$ cat config.mk
export PLATFORM = ihp-sg13g2
export DESIGN_NAME = bpsk_modulator
export DESIGN_NICKNAME = d
export VERILOG_FILES = /design/src/rtl/bpsk_modulator_pkg.sv /design/src/rtl/bpsk_bit_fifo.sv /design/src/rtl/sine_wave.sv /design/src/rtl/bpsk_modulator.sv
export SDC_FILE = /design/constraint.sdc
export NUM_CORES = 1
export LEC_CHECK = 0
export BUFFER_PORTS_ARGS = -buffer_cell sg13g2_buf_2
export CORE_UTILIZATION = 30
export DETAILED_ROUTE_END_ITERATION = 8
export PLACE_DENSITY_LB_ADDON = 0.2
export SLEW_MARGIN = 5
export SYNTH_ARGS = -nofsm -noshare
export SYNTH_HDL_FRONTEND = slang
export SYNTH_SLANG_ARGS = --single-unit
$ cat constraint.sdc
create_clock -name clock -period 1 [get_ports clock]
set_input_delay 0.15 -clock clock [delete_from_list [all_inputs] [get_ports clock]]
set_output_delay 0.15 -clock clock [all_outputs]
set_load 0.005 [all_outputs]
$ cat src/rtl/bpsk_modulator_pkg.sv
// Shared BPSK types and constants.
// Common to the modulator, demodulator and sine_wave.
package bpsk_modulator_pkg;

  localparam int WAVELENGTH = 32;
  localparam int DATA_WIDTH = 8;

  typedef logic signed [DATA_WIDTH-1:0] sample_t;

  typedef enum logic {
    IDLE = 1'b0,
    TX   = 1'b1
  } state_t;

  localparam sample_t SAMPLE_MIN = {1'b1, {(DATA_WIDTH-1){1'b0}}};
  localparam sample_t SAMPLE_MAX = {1'b0, {(DATA_WIDTH-1){1'b1}}};

  // Two's-complement negation that clamps the most negative code.
  function automatic sample_t sat_neg(sample_t a);
    if (a == SAMPLE_MIN)
      return SAMPLE_MAX;
    return -a;
  endfunction

endpackage

$ cat src/rtl/bpsk_bit_fifo.sv
// 1-bit-wide synchronous FIFO feeding the modulator.
// Pointers wrap naturally since DEPTH is a power of two.
module bpsk_bit_fifo #(
  parameter int DEPTH = 4,
  localparam int AW = $clog2(DEPTH)
) (
  input  logic        clock,
  input  logic        reset_n,
  input  logic        push,
  input  logic        din,
  input  logic        pop,
  output logic        dout,
  output logic [AW:0] count,
  output logic        full,
  output logic        empty
);

  logic [DEPTH-1:0] mem;
  logic [AW-1:0]    wr_ptr;
  logic [AW-1:0]    rd_ptr;
  logic             do_push;
  logic             do_pop;

  assign full    = (count == (AW+1)'(DEPTH));
  assign empty   = (count == '0);
  assign do_push = push && !full;
  assign do_pop  = pop && !empty;
  assign dout    = mem[rd_ptr];

  always_ff @(posedge clock) begin
    if (do_push)
      mem[wr_ptr] <= din;
  end

  always_ff @(posedge clock or negedge reset_n) begin
    if (!reset_n) begin
      wr_ptr <= '0;
      rd_ptr <= '0;
      count  <= '0;
    end else begin
      if (do_push)
        wr_ptr <= wr_ptr + 1'b1;
      if (do_pop)
        rd_ptr <= rd_ptr + 1'b1;
      case ({do_push, do_pop})
        2'b10:   count <= count + 1'b1;
        2'b01:   count <= count - 1'b1;
        default: count <= count;
      endcase
    end
  end

endmodule

$ cat src/rtl/sine_wave.sv
// Combinational carrier lookup, one cycle per WAVELENGTH phases.
// The negative peak uses the full-scale code.
module sine_wave
  import bpsk_modulator_pkg::*;
(
  input  logic [15:0] phase,
  output sample_t     amp
);

  always_comb begin
    amp = '0;
    case (phase)
      16'd0:  amp = sample_t'(0);
      16'd1:  amp = sample_t'(25);
      16'd2:  amp = sample_t'(49);
      16'd3:  amp = sample_t'(71);
      16'd4:  amp = sample_t'(90);
      16'd5:  amp = sample_t'(106);
      16'd6:  amp = sample_t'(117);
      16'd7:  amp = sample_t'(125);
      16'd8:  amp = sample_t'(127);
      16'd9:  amp = sample_t'(125);
      16'd10: amp = sample_t'(117);
      16'd11: amp = sample_t'(106);
      16'd12: amp = sample_t'(90);
      16'd13: amp = sample_t'(71);
      16'd14: amp = sample_t'(49);
      16'd15: amp = sample_t'(25);
      16'd16: amp = sample_t'(0);
      16'd17: amp = sample_t'(-25);
      16'd18: amp = sample_t'(-49);
      16'd19: amp = sample_t'(-71);
      16'd20: amp = sample_t'(-90);
      16'd21: amp = sample_t'(-106);
      16'd22: amp = sample_t'(-117);
      16'd23: amp = sample_t'(-125);
      16'd24: amp = sample_t'(-128);
      16'd25: amp = sample_t'(-125);
      16'd26: amp = sample_t'(-117);
      16'd27: amp = sample_t'(-106);
      16'd28: amp = sample_t'(-90);
      16'd29: amp = sample_t'(-71);
      16'd30: amp = sample_t'(-49);
      16'd31: amp = sample_t'(-25);
      default: amp = '0;
    endcase
  end

endmodule

$ cat src/rtl/bpsk_modulator.sv
// BPSK transmitter: bit 0 sends the carrier, bit 1 its inverse.
// Queued bits run back to back with a continuous phase.
module bpsk_modulator
  import bpsk_modulator_pkg::sample_t;
  import bpsk_modulator_pkg::state_t;
  import bpsk_modulator_pkg::IDLE;
  import bpsk_modulator_pkg::TX;
  import bpsk_modulator_pkg::sat_neg;
#(
  parameter int WAVELENGTH = bpsk_modulator_pkg::WAVELENGTH,
  parameter int DATA_WIDTH = bpsk_modulator_pkg::DATA_WIDTH,
  parameter int FIFO_DEPTH = 4
) (
  input  logic                         clock,
  input  logic                         reset_n,
  input  logic                         bit_in,
  input  logic                         bit_valid,
  output logic                         bit_ready,
  output logic signed [DATA_WIDTH-1:0] sample,
  output logic                         sample_valid,
  output logic                         symbol_start,
  output logic                         busy
);

  localparam int PW = $clog2(WAVELENGTH);
  localparam int AW = $clog2(FIFO_DEPTH);

  state_t        state;
  state_t        state_next;
  logic [PW-1:0] phase;
  logic          cur_bit;
  logic          last;
  logic          pop;
  logic          fifo_dout;
  logic [AW:0]   fifo_count;
  logic          fifo_full;
  logic          fifo_empty;
  sample_t       amp;
  sample_t       mod;

  bpsk_bit_fifo #(
    .DEPTH (FIFO_DEPTH)
  ) u_fifo (
    .clock   (clock),
    .reset_n (reset_n),
    .push    (bit_valid),
    .din     (bit_in),
    .pop     (pop),
    .dout    (fifo_dout),
    .count   (fifo_count),
    .full    (fifo_full),
    .empty   (fifo_empty)
  );

  sine_wave u_sine (
    .phase (16'(phase)),
    .amp   (amp)
  );

  assign bit_ready = !fifo_full;
  assign last      = (phase == PW'(WAVELENGTH - 1));
  assign mod       = cur_bit ? sat_neg(amp) : amp;

  always_ff @(posedge clock or negedge reset_n) begin
    if (!reset_n)
      state <= IDLE;
    else
      state <= state_next;
  end

  always_comb begin
    state_next = state;
    unique case (state)
      IDLE:    if (!fifo_empty) state_next = TX;
      TX:      if (last && fifo_empty) state_next = IDLE;
      default: state_next = IDLE;
    endcase
  end

  // The pop decision sees only bits queued before this edge.
  always_comb begin
    pop  = !fifo_empty && (state == IDLE || last);
    busy = (state == TX) || (fifo_count != '0);
  end

  always_ff @(posedge clock or negedge reset_n) begin
    if (!reset_n) begin
      phase        <= '0;
      cur_bit      <= 1'b0;
      sample       <= '0;
      sample_valid <= 1'b0;
      symbol_start <= 1'b0;
    end else begin
      if (pop)
        cur_bit <= fifo_dout;
      if (state == TX) begin
        sample       <= mod;
        sample_valid <= 1'b1;
        symbol_start <= (phase == '0);
        phase        <= last ? '0 : phase + 1'b1;
      end else begin
        sample       <= '0;
        sample_valid <= 1'b0;
        symbol_start <= 1'b0;
        phase        <= '0;
      end
    end
  end

endmodule
* After elaboration in Yosys (flattened, before gate mapping)
Memories as Yosys holds them, arrays and structs flattened.
Index checks and enable logic that the tools add are counted.
** Storage, ports and cells
- Flip-flop bits (word level) :: 28
- Latch bits :: 0
- RAM bits :: 0
- Bits in read-only memories :: 256
- Input bits :: 4
- Memories :: 1
** Operators by class
- Add/sub/neg operators :: 6
- $mul :: 0
- Divide/modulo/power cells :: 0
- $lt $le $gt $ge :: 3
- Equal/unequal tests :: 5
- Shift-type cells :: 0
- Multiplexer cells :: 18
- Bitwise operators :: 1
- Reduce and logical (&&, ||, !) cells :: 13
** Memories
- (name not given) :: depth 32, bits a word 8, read ports 1, clocked after Yosys merged registers in 0, write ports 0, RTL line sine_wave.sv:12 : case (phase)
** Operator list (number)
- 2-to-1 mux 8 bit :: 4
- 2-to-1 mux 5 bit :: 2
- == test 8 bit, second input constant :: 1
- negator 8 bit :: 1
- 2-to-1 mux 1 bit :: 7
- less-than comparator 2 x 3 -> 1 bit, second input constant :: 2
- one-hot mux 3 bit (2 select lines) :: 1
- adder 5 x 1 -> 5 bit, second input constant :: 1
- == test 5 bit, second input constant :: 1
- logical AND 1 bit :: 5
- logical NOT 5 bit :: 1
- adder 2 x 1 -> 2 bit, second input constant :: 2
- bitwise mux 4 bit :: 1
- adder 3 x 1 -> 3 bit, second input constant :: 1
- == test 3 bit, second input constant :: 1
- logical NOT 3 bit :: 1
- nonzero test 3 bit :: 1
- subtractor 3 x 1 -> 3 bit, second input constant :: 1
- binary-select mux 1 bit (select 2 bit) :: 1
- demux 1 bit (select 2 bit) :: 1
- == test 2 x 1 -> 1 bit, second input constant :: 1
- == test 2 bit, second input constant :: 1
- >= comparator 2 x 1 -> 1 bit, second input constant :: 1
- logical NOT 1 bit :: 2
- 4 further kinds :: 5

* Depth between registers and ports, before layout
Gate-level depths: netlist of the first run.
- Depth in word-level cells :: 6
- Gate-level depth with buffers :: 7

* Modules after synthesis
Synthesis of the first run repeated with hierarchy kept, for this count alone.
** Unflattened totals
- Cells, all modules :: 228
- Area total of the unflattened synthesis :: 3485.4 um^2
** By module, submodules not included
- bpsk_modulator :: times used 1, cells an instance 91, area each 1545.9 um^2, seq. area each 832.8 um^2
- bpsk_bit_fifo :: times used 1, cells an instance 57, area each 1103.2 um^2, seq. area each 538.9 um^2
- sine_wave :: times used 1, cells an instance 80, area each 836.4 um^2, seq. area each 0.0 um^2

* Least setup slack after synthesis of the first run
Ideal clock, no wire load.
- Kind :: flip-flop to flip-flop
- Start :: register phase[2]
- End :: register u_fifo.rd_ptr[1]
- Setup time :: 0.122 ns
- Arrival time :: 0.881 ns
- Required time :: 0.878 ns
- Slack :: -0.003 ns
- Stages on the path, launching flop included :: 8
- Buffers on the path :: 2
- Path through :: dfrbpq_1 -> buf_8 -> and4_1 -> a21o_2 -> buf_8 -> nor2b_2 -> nand2_2 -> xnor2_1
** Between the ends
- Word-level cells in the longest chain between the ends :: 4
** Ends and longest elaborated chain
- from (decl) :: RTL line bpsk_modulator.sv:30 : logic [PW-1:0] phase;
- from (signal assigned) :: RTL line bpsk_modulator.sv:100 : phase <= last ? '0 : phase + 1'b1;
- == test 5 bit :: RTL line bpsk_modulator.sv:61 : assign last = (phase == PW'(WAVELENGTH - 1));
- logical OR 1 bit :: RTL line bpsk_modulator.sv:82 : pop = !fifo_empty && (state == IDLE || last);
- logical AND 1 bit :: RTL line bpsk_modulator.sv:82
- logical AND 1 bit :: RTL line bpsk_bit_fifo.sv:27 : assign do_pop = pop && !empty;
- to (signal assigned) :: RTL line bpsk_bit_fifo.sv:44 : rd_ptr <= rd_ptr + 1'b1;
- to (decl) :: RTL line bpsk_bit_fifo.sv:20 : logic [AW-1:0] rd_ptr;
No other way between the ends.
A chain may end at the register's enable or synchronous reset.

* Worst setup path after layout of the first run
- Start :: register phase[3]
- End :: register sample[5]
** Between the ends
- Word-level cells in the longest chain between the ends :: 6
- Elaborated cells between the ends (all ways) :: 7
- Classes of those cells :: add/sub: 1; eq/ne: 1; mux: 4; memory: 1
** Ends and longest elaborated chain
- memory (32 x 8 bit) (*)
- parallel branches: the longest is 3 deep, another holds negator 8 bit
- 2-to-1 mux 8 bit (*) :: RTL line bpsk_modulator.sv:62 : assign mod = cur_bit ? sat_neg(amp) : amp;
- 2-to-1 mux 8 bit (*) :: RTL line bpsk_modulator.sv:96 : if (state == TX) begin
- to (signal assigned) :: RTL line bpsk_modulator.sv:97 : sample <= mod;
- to (decl) :: RTL line bpsk_modulator.sv:19 : output logic signed [DATA_WIDTH-1:0] sample,
Every way passes the cells marked *.

==> impl_metrics.env, run 1 <==
export IMPL_nWellTaps=0
export IMPL_pin_count=16
export IMPL_muxShareOfSynthArea_pct=6.17
export IMPL_crit_top_cell="nor2_1"
export IMPL_reg2reg_depth=7
export IMPL_synth_comb_area_leader="simple AND/OR/NAND/NOR gates"
export IMPL_place_inst=240
export IMPL_synthesis_area_um2=2970
export IMPL_critPathSlowestCell="dfrbpq_2"
export IMPL_crit_chain="buf_1 > xor2_1 > buf_2 > a22oi_1 > nor2_1 > nor2_1 > nor3_2"
export IMPL_place_area_um2=3380
export IMPL_status="finished, violations left"
export IMPL_drv_slew=0
export IMPL_hold_viol=0
export IMPL_hold_depth=2
export IMPL_die_area_um2=18100
export IMPL_final_area_um2=3660
export IMPL_dp_hpwl_um=3920
export IMPL_drt_iter0_drc=38
export IMPL_syn_inst=186
export IMPL_whs_ps=176
export IMPL_core_um2=9340
export IMPL_slew_headroom_pct=91.8
export IMPL_cts_sinks=28
export IMPL_cp_arrival_ps=1090
export IMPL_fin_skew_ps=6.25
export IMPL_cts_tree="done"
export IMPL_clk_latency_ps=200
export IMPL_endpoint_kind="flip-flop"
export IMPL_gp_congestion=0.460
export IMPL_period_minus_slack_ps=1030
export IMPL_synthDistinctLibCells=31
export IMPL_grt_pass1_vias=1497
export IMPL_metal2Wirelength_um=2720
export IMPL_cts_buffer_depth=2
export IMPL_rsz0062_at_grt="true"
export IMPL_drc_errors=0
export IMPL_start_util_pct=31.8
export IMPL_synth_simple_gate_area_share_pct=20.6
export IMPL_clockRootBuffer="buf_4"
export IMPL_dr_pass1_iters=4
export IMPL_wire_per_inst_um=20.3
export IMPL_path_max_fanout=8
export IMPL_critPathRequiredTime_ps=1060
export IMPL_numCtsBuffers=5
export IMPL_ys_flop_type="dfrbpq_1"
export IMPL_wl_metal4_um=44
export IMPL_cap_violations=0
export IMPL_tightest_slew_ps=205
export IMPL_grt_usage_pct=4.06
export IMPL_slowest_delay_ps=230
export IMPL_cp_start_kind="flip-flop"
export IMPL_fill_cells=604
export IMPL_setup_viol=3
export IMPL_wl_metal3_um=2410
export IMPL_crit_type="reg -> reg"
export IMPL_power_leakage_nw=372
export IMPL_htree_levels=2
export IMPL_grt_overflow_total=0
export IMPL_power_density_nw_per_um2=1560
export IMPL_finalPower_mw=5.70
export IMPL_vias_per_cell=5.59
export IMPL_setup_slack_ps=-27.2
export IMPL_synth_compound_area_share_pct=14.7
export IMPL_clk_pin_slew_ps=50
export IMPL_fin_cells=255
export IMPL_drv_fanout=0
export IMPL_yosysWarnings=1
export IMPL_syn_to_final_growth_pct=23.3
export IMPL_die_w_um=135
export IMPL_synth_area_per_cell_um2=16.0
export IMPL_failed_checks="setup timing"
export IMPL_synth_xor_area_share_pct=6.35
export IMPL_diodes=0
export IMPL_finalCritPeriodShare_pct=103
export IMPL_final_core_util_pct=39.2
export IMPL_die_h_um=135
export IMPL_ys_ff_latch=28
export IMPL_hp_class="in -> reg"
export IMPL_fmax_ghz=0.974
export IMPL_rows=25
export IMPL_setup_tns_ps=-40.3
export IMPL_port_buffer_count=15
export IMPL_routed_wl_um=5170
export IMPL_vias=1425
export IMPL_post_place_ws_ps=-52.3
export IMPL_layout_nets=261
export IMPL_drive_gt1_share_pct=22.7
export IMPL_ant_nets=0
export IMPL_antenna_found_initial=0
export IMPL_grt_pass1_wl_um=8380
export IMPL_yosysSeqAreaShare_pct=46.2
export IMPL_grt_max_degree=9
export IMPL_ir_drop_v=0.00899
-- cell usage in the layout, fill, tap and decap left out, types with 3 or more instances in the layout --
| cell type | instances |
|---|---|
| dfrbpq_1 | 23 |
| nor3_2 | 4 |
| xor2_1 | 4 |
| a21oi_2 | 3 |
| inv_1 | 6 |
| nand3_1 | 6 |
| buf_1 | 41 |
| mux2_1 | 8 |
| nand2b_1 | 4 |
| buf_4 | 8 |
| a22oi_1 | 6 |
| buf_8 | 4 |
| tiehi | 4 |
| buf_2 | 24 |
| xnor2_1 | 9 |
| nand2_1 | 16 |
| dfrbpq_2 | 5 |
| a21oi_1 | 14 |
| nor2_1 | 21 |
| a221oi_1 | 3 |
| nor2_2 | 4 |
| o21ai_1 | 14 |
| nor2b_1 | 6 |
-- synthesized netlist by cell type (all sizes together), types with 3 or more instances --
library cell,number,share of area (%)
dfrbpq,28,46
nor2,25,6.1
a21oi,17,5.4
nand2,17,4.3
o21ai,14,4.3
buf,11,4.3
xnor2,9,4.4
inv,8,1.5
mux2,8,4.9
nor2b,7,2.3
a22oi,6,2.2
nand3,6,1.8
nor3,6,1.8
nand2b,5,1.5
xor2,4,2.0
a21o,3,1.3
a221oi,3,1.5
-- metal layers --
metal   track usage, %  vias up  part of all wire, %
Metal5               0        -                    0
Metal4               0        0                 0.85
Metal3            7.03       11                   47
Metal2            9.45      624                   53
Metal1               -      790                    -
-- sequential cells by signal (all words and copies together), names as in the netlist --
name and flops:
sample 8, symbol_start 1, sample_valid 1, u_fifo.mem 4
u_fifo.count 3, u_fifo.rd_ptr 2, phase 5, cur_bit 1
u_fifo.wr_ptr 2, state 1
-- report_power, final --
| group | total (mW) | switching, mW | internal, mW |
|---|---|---|---|
| logic | 2.75 | 1.31 | 1.44 |
| clock network | 0.413 | 0.227 | 0.185 |
| registers | 2.54 | 0.270 | 2.27 |
| total | 5.70 | 1.80 | 3.90 |
-- final timing paths --
path,to,start,slack (ps)
hold / removal,u_fifo.mem[2],bit_in,180
min in group asynchronous,state,reset_n,190
setup / recovery,sample[5],phase[3],-30
max in group asynchronous,sample[0],reset_n,530
hold reg to reg,u_fifo.rd_ptr[1],u_fifo.rd_ptr[1],290
setup reg to reg,sample[5],phase[3],-30
-- repair_timing --
item                       4_1_cts  5_1_grt
hold buffers                     0        0
setup endpoints to repair       14       18
hold endpoints to repair         0        0
gates resized for setup         10       21
pin swaps                        7       14
setup buffers                    4        6
-- final cells by class --
cell class / count / area [um^2] / area share [%]
Multi-Input combinational cell: 138 / 1480 / 40.4
Sequential cell: 28 / 1380 / 37.7
Timing Repair Buffer: 72 / 653 / 17.8
Clock buffer: 5 / 72.6 / 1.98
Inverter: 8 / 47.2 / 1.29
Tie cell: 4 / 29.0 / 0.793
-- worst max-delay path: cells and delay by family, from the launching register on --
family          cells  cell delay, ps
flops               1             230
simple gates        3             230
xor+xnor            1             150
buf+inv             2             210
compound gates      1              60
-- cell families after synthesis --
family | count (synthesis)
muxes | 9
buffers and inverters | 19
xor gates and xnor gates | 13
and+or+nand+nor | 73
AOI/OAI and AO/OA | 43
DFF | 28
other | 1
Note: power is estimated with default switching activity, not from simulation.
==> run 2: changes to the inputs <==
MAX_ROUTING_LAYER = Metal4   (was not set)
==> impl_metrics.env, run 2 (synthesized netlist as in run 1, its figures left out) <==
export IMPL_status="finished, violations left"
export IMPL_failed_checks="setup timing"
export IMPL_tightest_slew_ps=205
export IMPL_layout_commonest_cell="buf_1"
export IMPL_slowest_delay_ps=230
export IMPL_slew_headroom_pct=91.8
export IMPL_grt_max_degree=9
export IMPL_nWellTaps=0
export IMPL_crit_top_cell="nor2_1"
export IMPL_ant_nets=0
export IMPL_finalCritPeriodShare_pct=103
export IMPL_clk_pin_slew_ps=50
export IMPL_drc_errors=0
export IMPL_cts_tree="done"
export IMPL_clockRootBuffer="buf_4"
export IMPL_port_buffer_count=15
export IMPL_htree_levels=2
export IMPL_critPathSlowestCell="dfrbpq_2"
export IMPL_min_to="u_fifo.mem[2]"
export IMPL_crit_chain="buf_1 > xor2_1 > buf_2 > a22oi_1 > nor2_1 > nor2_1 > nor3_2"
export IMPL_setup_viol=3
export IMPL_reg2reg_from="phase[3]"
export IMPL_hold_depth=2
export IMPL_drv_slew=0
export IMPL_reg2reg_to="sample[5]"
export IMPL_clk_latency_ps=190
export IMPL_ir_drop_v=0.00893
export IMPL_pin_count=16
export IMPL_min_delay_start="bit_in"
export IMPL_power_leakage_nw=372
export IMPL_wl_metal4_um=47
export IMPL_core_um2=9340
export IMPL_hold_viol=0
export IMPL_final_area_um2=3660
export IMPL_finalPower_mw=5.70
export IMPL_syn_to_final_growth_pct=23.3
export IMPL_period_minus_slack_ps=1030
export IMPL_power_density_nw_per_um2=1560
export IMPL_grt_overflow_total=0
export IMPL_wl_metal3_um=2460
export IMPL_regMostFlops="sample"
export IMPL_dp_hpwl_um=3920
export IMPL_grt_usage_pct=5.63
export IMPL_largest_register_ffs=8
export IMPL_reg_largest_list="sample: 8 flops, phase: 5 flops, u_fifo.mem: 4 flops"
export IMPL_grt_pass1_wl_um=8390
export IMPL_fill_cells=604
export IMPL_path_max_fanout=8
export IMPL_cts_buffer_depth=2
export IMPL_place_area_um2=3380
export IMPL_antenna_found_initial=0
export IMPL_cp_start_kind="flip-flop"
export IMPL_holdBufCountCts=0
export IMPL_post_place_ws_ps=-52.3
export IMPL_start_util_pct=31.8
export IMPL_path_depth=7
export IMPL_cts_sinks=28
export IMPL_dr_pass1_iters=3
export IMPL_cap_violations=0
export IMPL_crit_type="reg -> reg"
export IMPL_die_w_um=135
export IMPL_final_cell_mix="buf_1, buf_2, dfrbpq_1"
export IMPL_rows=25
export IMPL_regToRegSetupSlack_ps=-30
export IMPL_drive_gt1_share_pct=22.7
export IMPL_endpoint_kind="flip-flop"
export IMPL_drv_fanout=0
export IMPL_fin_skew_ps=6.15
export IMPL_vias_per_cell=5.62
export IMPL_path_delay_family="simple AND/OR/NAND/NOR gates"
export IMPL_vias=1434
export IMPL_routed_wl_um=5190
export IMPL_rsz0062_at_grt="true"
export IMPL_fmax_ghz=0.971
export IMPL_numCtsBuffers=5
export IMPL_diodes=0
export IMPL_hp_class="in -> reg"
export IMPL_die_h_um=135
export IMPL_crit_buf_inv=2
export IMPL_critPathRequiredTime_ps=1060
export IMPL_die_area_um2=18100
export IMPL_wire_per_inst_um=20.3
export IMPL_cp_arrival_ps=1090
export IMPL_drt_iter0_drc=51
export IMPL_setup_slack_ps=-30.2
export IMPL_gp_congestion=0.565
export IMPL_reg2reg_depth=7
export IMPL_grt_pass1_vias=1501
export IMPL_metal2Wirelength_um=2680
export IMPL_layout_nets=261
[run 2: cell counts in the layout (fill, tap and decap cells not counted)]
No cell type changed its count.
[run 2: area by class of cell]
cell class,instances,area (um^2),area share [%]
Sequential cell,28,1380,37.7
Multi-Input combinational cell,138,1480,40.4
Tie cell,4,29.0,0.793
Clock buffer,5,72.6,1.98
Timing Repair Buffer,72,653,17.8
Inverter,8,47.2,1.29
[run 2: worst reg2reg max path, stage delays in order, from the launching register on]
cell and delay (ps):
dfrbpq_2 230, buf_1 90, xor2_1 150, buf_2 120, a22oi_1 60, nor2_1 90, nor2_1 60, nor3_2 90
[run 2: worst max path at each step]
| stage | to | slack (ps) | startpoint |
|---|---|---|---|
| 6_report | sample[5] | -30 | phase[3] |
| 5_1_grt | sample[2] | -70 | phase[3] |
| 4_1_cts | sample[2] | -30 | phase[4] |
| 3_5_place_dp | sample[2] | -50 | phase[3] |
| 3_3_place_gp | sample[6] | -40 | phase[3] |
| 2_1_floorplan | u_fifo.rd_ptr[1] | 7 | phase[2] |
[run 2: where the power goes]
part	internal, mW	total (mW)	switching (mW)
clock	0.185	0.410	0.224
sequential	2.27	2.54	0.269
combinational	1.44	2.75	1.31
[run 2: per-stage QoR]
stage | util (%) | std cells | TNS, ps | hold WS, ps
after floorplan | - | 189 | 0 | 244
after global placement | 36.2 | 240 | -140 | 281
after detailed placement | 36.2 | 240 | -271 | 282
after CTS | 37.6 | 249 | -44.6 | 166
after global routing | 39.2 | 255 | -437 | 161
final | 39.2 | 255 | -40.1 | 176
[run 2: what timing repair did]
| action | 4_1_cts | 5_1_grt |
|---|---|---|
| resized for setup | 10 | 21 |
| pin swaps | 7 | 14 |
| setup buffers | 4 | 6 |
| endpoints found under the setup margin | 14 | 18 |
[run 2: layer usage]
layer	GRT usage, %	vias to the layer above	share of wire (%)
Metal5	-	-	0
Metal4	0	0	0.91
Metal3	7.05	4	47
Metal2	9.42	640	52
Metal1	-	790	-
==> run 3: changes to the inputs <==
BUFFER_PORTS_ARGS = not set   (was -buffer_cell sg13g2_buf_2)
CAP_MARGIN = 25   (was not set)
DONT_BUFFER_PORTS = 1   (was not set)
==> impl_metrics.env, run 3 (synthesized netlist as in run 1, its figures left out) <==
export IMPL_endpoint_kind="flip-flop"
export IMPL_drt_iter0_drc=89
export IMPL_dr_pass1_iters=4
export IMPL_cap_violations=0
export IMPL_gp_congestion=0.567
export IMPL_pin_count=16
export IMPL_power_leakage_nw=380
export IMPL_crit_buf_inv=1
export IMPL_ant_nets=0
export IMPL_cp_arrival_ps=1080
export IMPL_grt_overflow_total=0
export IMPL_cts_tree="done"
export IMPL_slowest_delay_ps=230
export IMPL_grt_pass1_vias=1366
export IMPL_die_w_um=135
export IMPL_reg2reg_from="phase[4]"
export IMPL_clk_latency_ps=200
export IMPL_final_cell_mix="buf_1, dfrbpq_1, nor2_1"
export IMPL_nWellTaps=0
export IMPL_grt_pass1_wl_um=8250
export IMPL_hp_class="in -> async"
export IMPL_drv_fanout=0
export IMPL_htree_levels=2
export IMPL_layout_nets=250
export IMPL_syn_to_final_growth_pct=18.7
export IMPL_routed_wl_um=5220
export IMPL_failed_checks="setup timing"
export IMPL_port_buffer_count=0
export IMPL_start_util_pct=31.8
export IMPL_path_depth=6
export IMPL_reg_largest_list="sample: 8 flops, phase: 5 flops, u_fifo.mem: 4 flops"
export IMPL_clockRootBuffer="buf_4"
export IMPL_path_delay_family="flip-flops"
export IMPL_grt_max_degree=25
export IMPL_startpoint="phase[4]"
export IMPL_drive_gt1_share_pct=14.3
export IMPL_critPathRequiredTime_ps=1080
export IMPL_period_minus_slack_ps=1000
export IMPL_status="finished, violations left"
export IMPL_vias=1441
export IMPL_regMostFlops="sample"
export IMPL_crit_chain="buf_1 > and2_1 > o21ai_1 > a21oi_1 > nor3_2 > mux2_1"
export IMPL_reg2reg_depth=6
export IMPL_diodes=0
export IMPL_fmax_ghz=0.998
export IMPL_crit_type="reg -> reg"
export IMPL_antenna_found_initial=0
export IMPL_fill_cells=612
export IMPL_grt_usage_pct=5.54
export IMPL_path_max_fanout=7
export IMPL_setup_slack_ps=-1.78
export IMPL_dp_hpwl_um=3870
export IMPL_die_area_um2=18100
export IMPL_slew_headroom_pct=88.6
export IMPL_layout_commonest_cell="buf_1"
export IMPL_rsz0062_at_grt="true"
export IMPL_ir_drop_v=0.00973
export IMPL_finalCritPeriodShare_pct=100
export IMPL_cts_buffer_depth=2
export IMPL_numCtsBuffers=5
export IMPL_hold_viol=0
export IMPL_fin_cells=244
export IMPL_tightest_slew_ps=286
export IMPL_die_h_um=135
export IMPL_largest_register_ffs=8
export IMPL_place_inst=221
export IMPL_final_core_util_pct=37.7
export IMPL_drv_slew=0
export IMPL_core_um2=9340
export IMPL_wire_per_inst_um=21.4
export IMPL_cts_sinks=28
export IMPL_clk_pin_slew_ps=50
export IMPL_setup_viol=1
export IMPL_rows=25
export IMPL_fin_skew_ps=7.52
export IMPL_drc_errors=0
export IMPL_cp_start_kind="flip-flop"
export IMPL_power_density_nw_per_um2=1580
export IMPL_vias_per_cell=5.91
export IMPL_critPathSlowestCell="dfrbpq_2"
-- run 3: worst paths after layout --
kind                                    end  slack, ps
setup / recovery                  sample[3]         -2
hold / removal                 symbol_start         50
setup reg to reg                  sample[3]         -2
hold reg to reg            u_fifo.rd_ptr[1]        300
max in group asynchronous         sample[4]        920
min in group clock            u_fifo.mem[2]         80
-- run 3: timing repair --
action / 4_1_cts / 5_1_grt
endpoints found under the setup margin: 13 / 14
hold buffers: 0 / 0
cloned: 0 / 0
pin swaps: 4 / 5
gates resized for setup: 10 / 11
setup buffers: 9 / 9
-- run 3: layer usage --
layer	up-vias	routed length (um)	global-route usage, %	share of wire, %
Metal2	629	2750	10.2	53
Metal5	-	0	-	0
Metal4	0	186	0	3.6
Metal3	44	2290	6.25	44
Metal1	768	-	-	-
-- run 3: power breakdown --
part           total [mW]  switching [mW]  internal, mW
combinational        2.61            1.25          1.35
sequential           2.54           0.268          2.27
clock               0.414           0.228         0.185
total                5.56            1.75          3.81
-- run 3: area by class of cell --
type	instances	area, um^2	area share (%)
Timing Repair Buffer	61	546	15.5
Inverter	8	45.4	1.29
Tie cell	4	29.0	0.823
Sequential cell	28	1380	39.1
Multi-Input combinational cell	138	1450	41.2
Clock buffer	5	72.6	2.06
-- run 3: stage by stage --
stage	setup TNS (ps)	cell area (um^2)	hold WS, ps	power, mW	setup slack, ps
after global routing	-646	3530	41.4	5.95	-94.8
after CTS	-14.5	3410	52.9	5.43	-11.4
after floorplan	0	2990	244	4.17	7.20
after global placement	-126	3230	262	4.81	-42.2
after detailed placement	-379	3230	260	4.87	-72.3
final	-1.78	3530	47.2	5.56	-1.78
-- run 3: worst reg2reg max path, stage by stage, from the launching register on --
cell and delay, ps:
dfrbpq_2 230, buf_1 100, and2_1 110, o21ai_1 100, a21oi_1 60, nor3_2 120
mux2_1 170
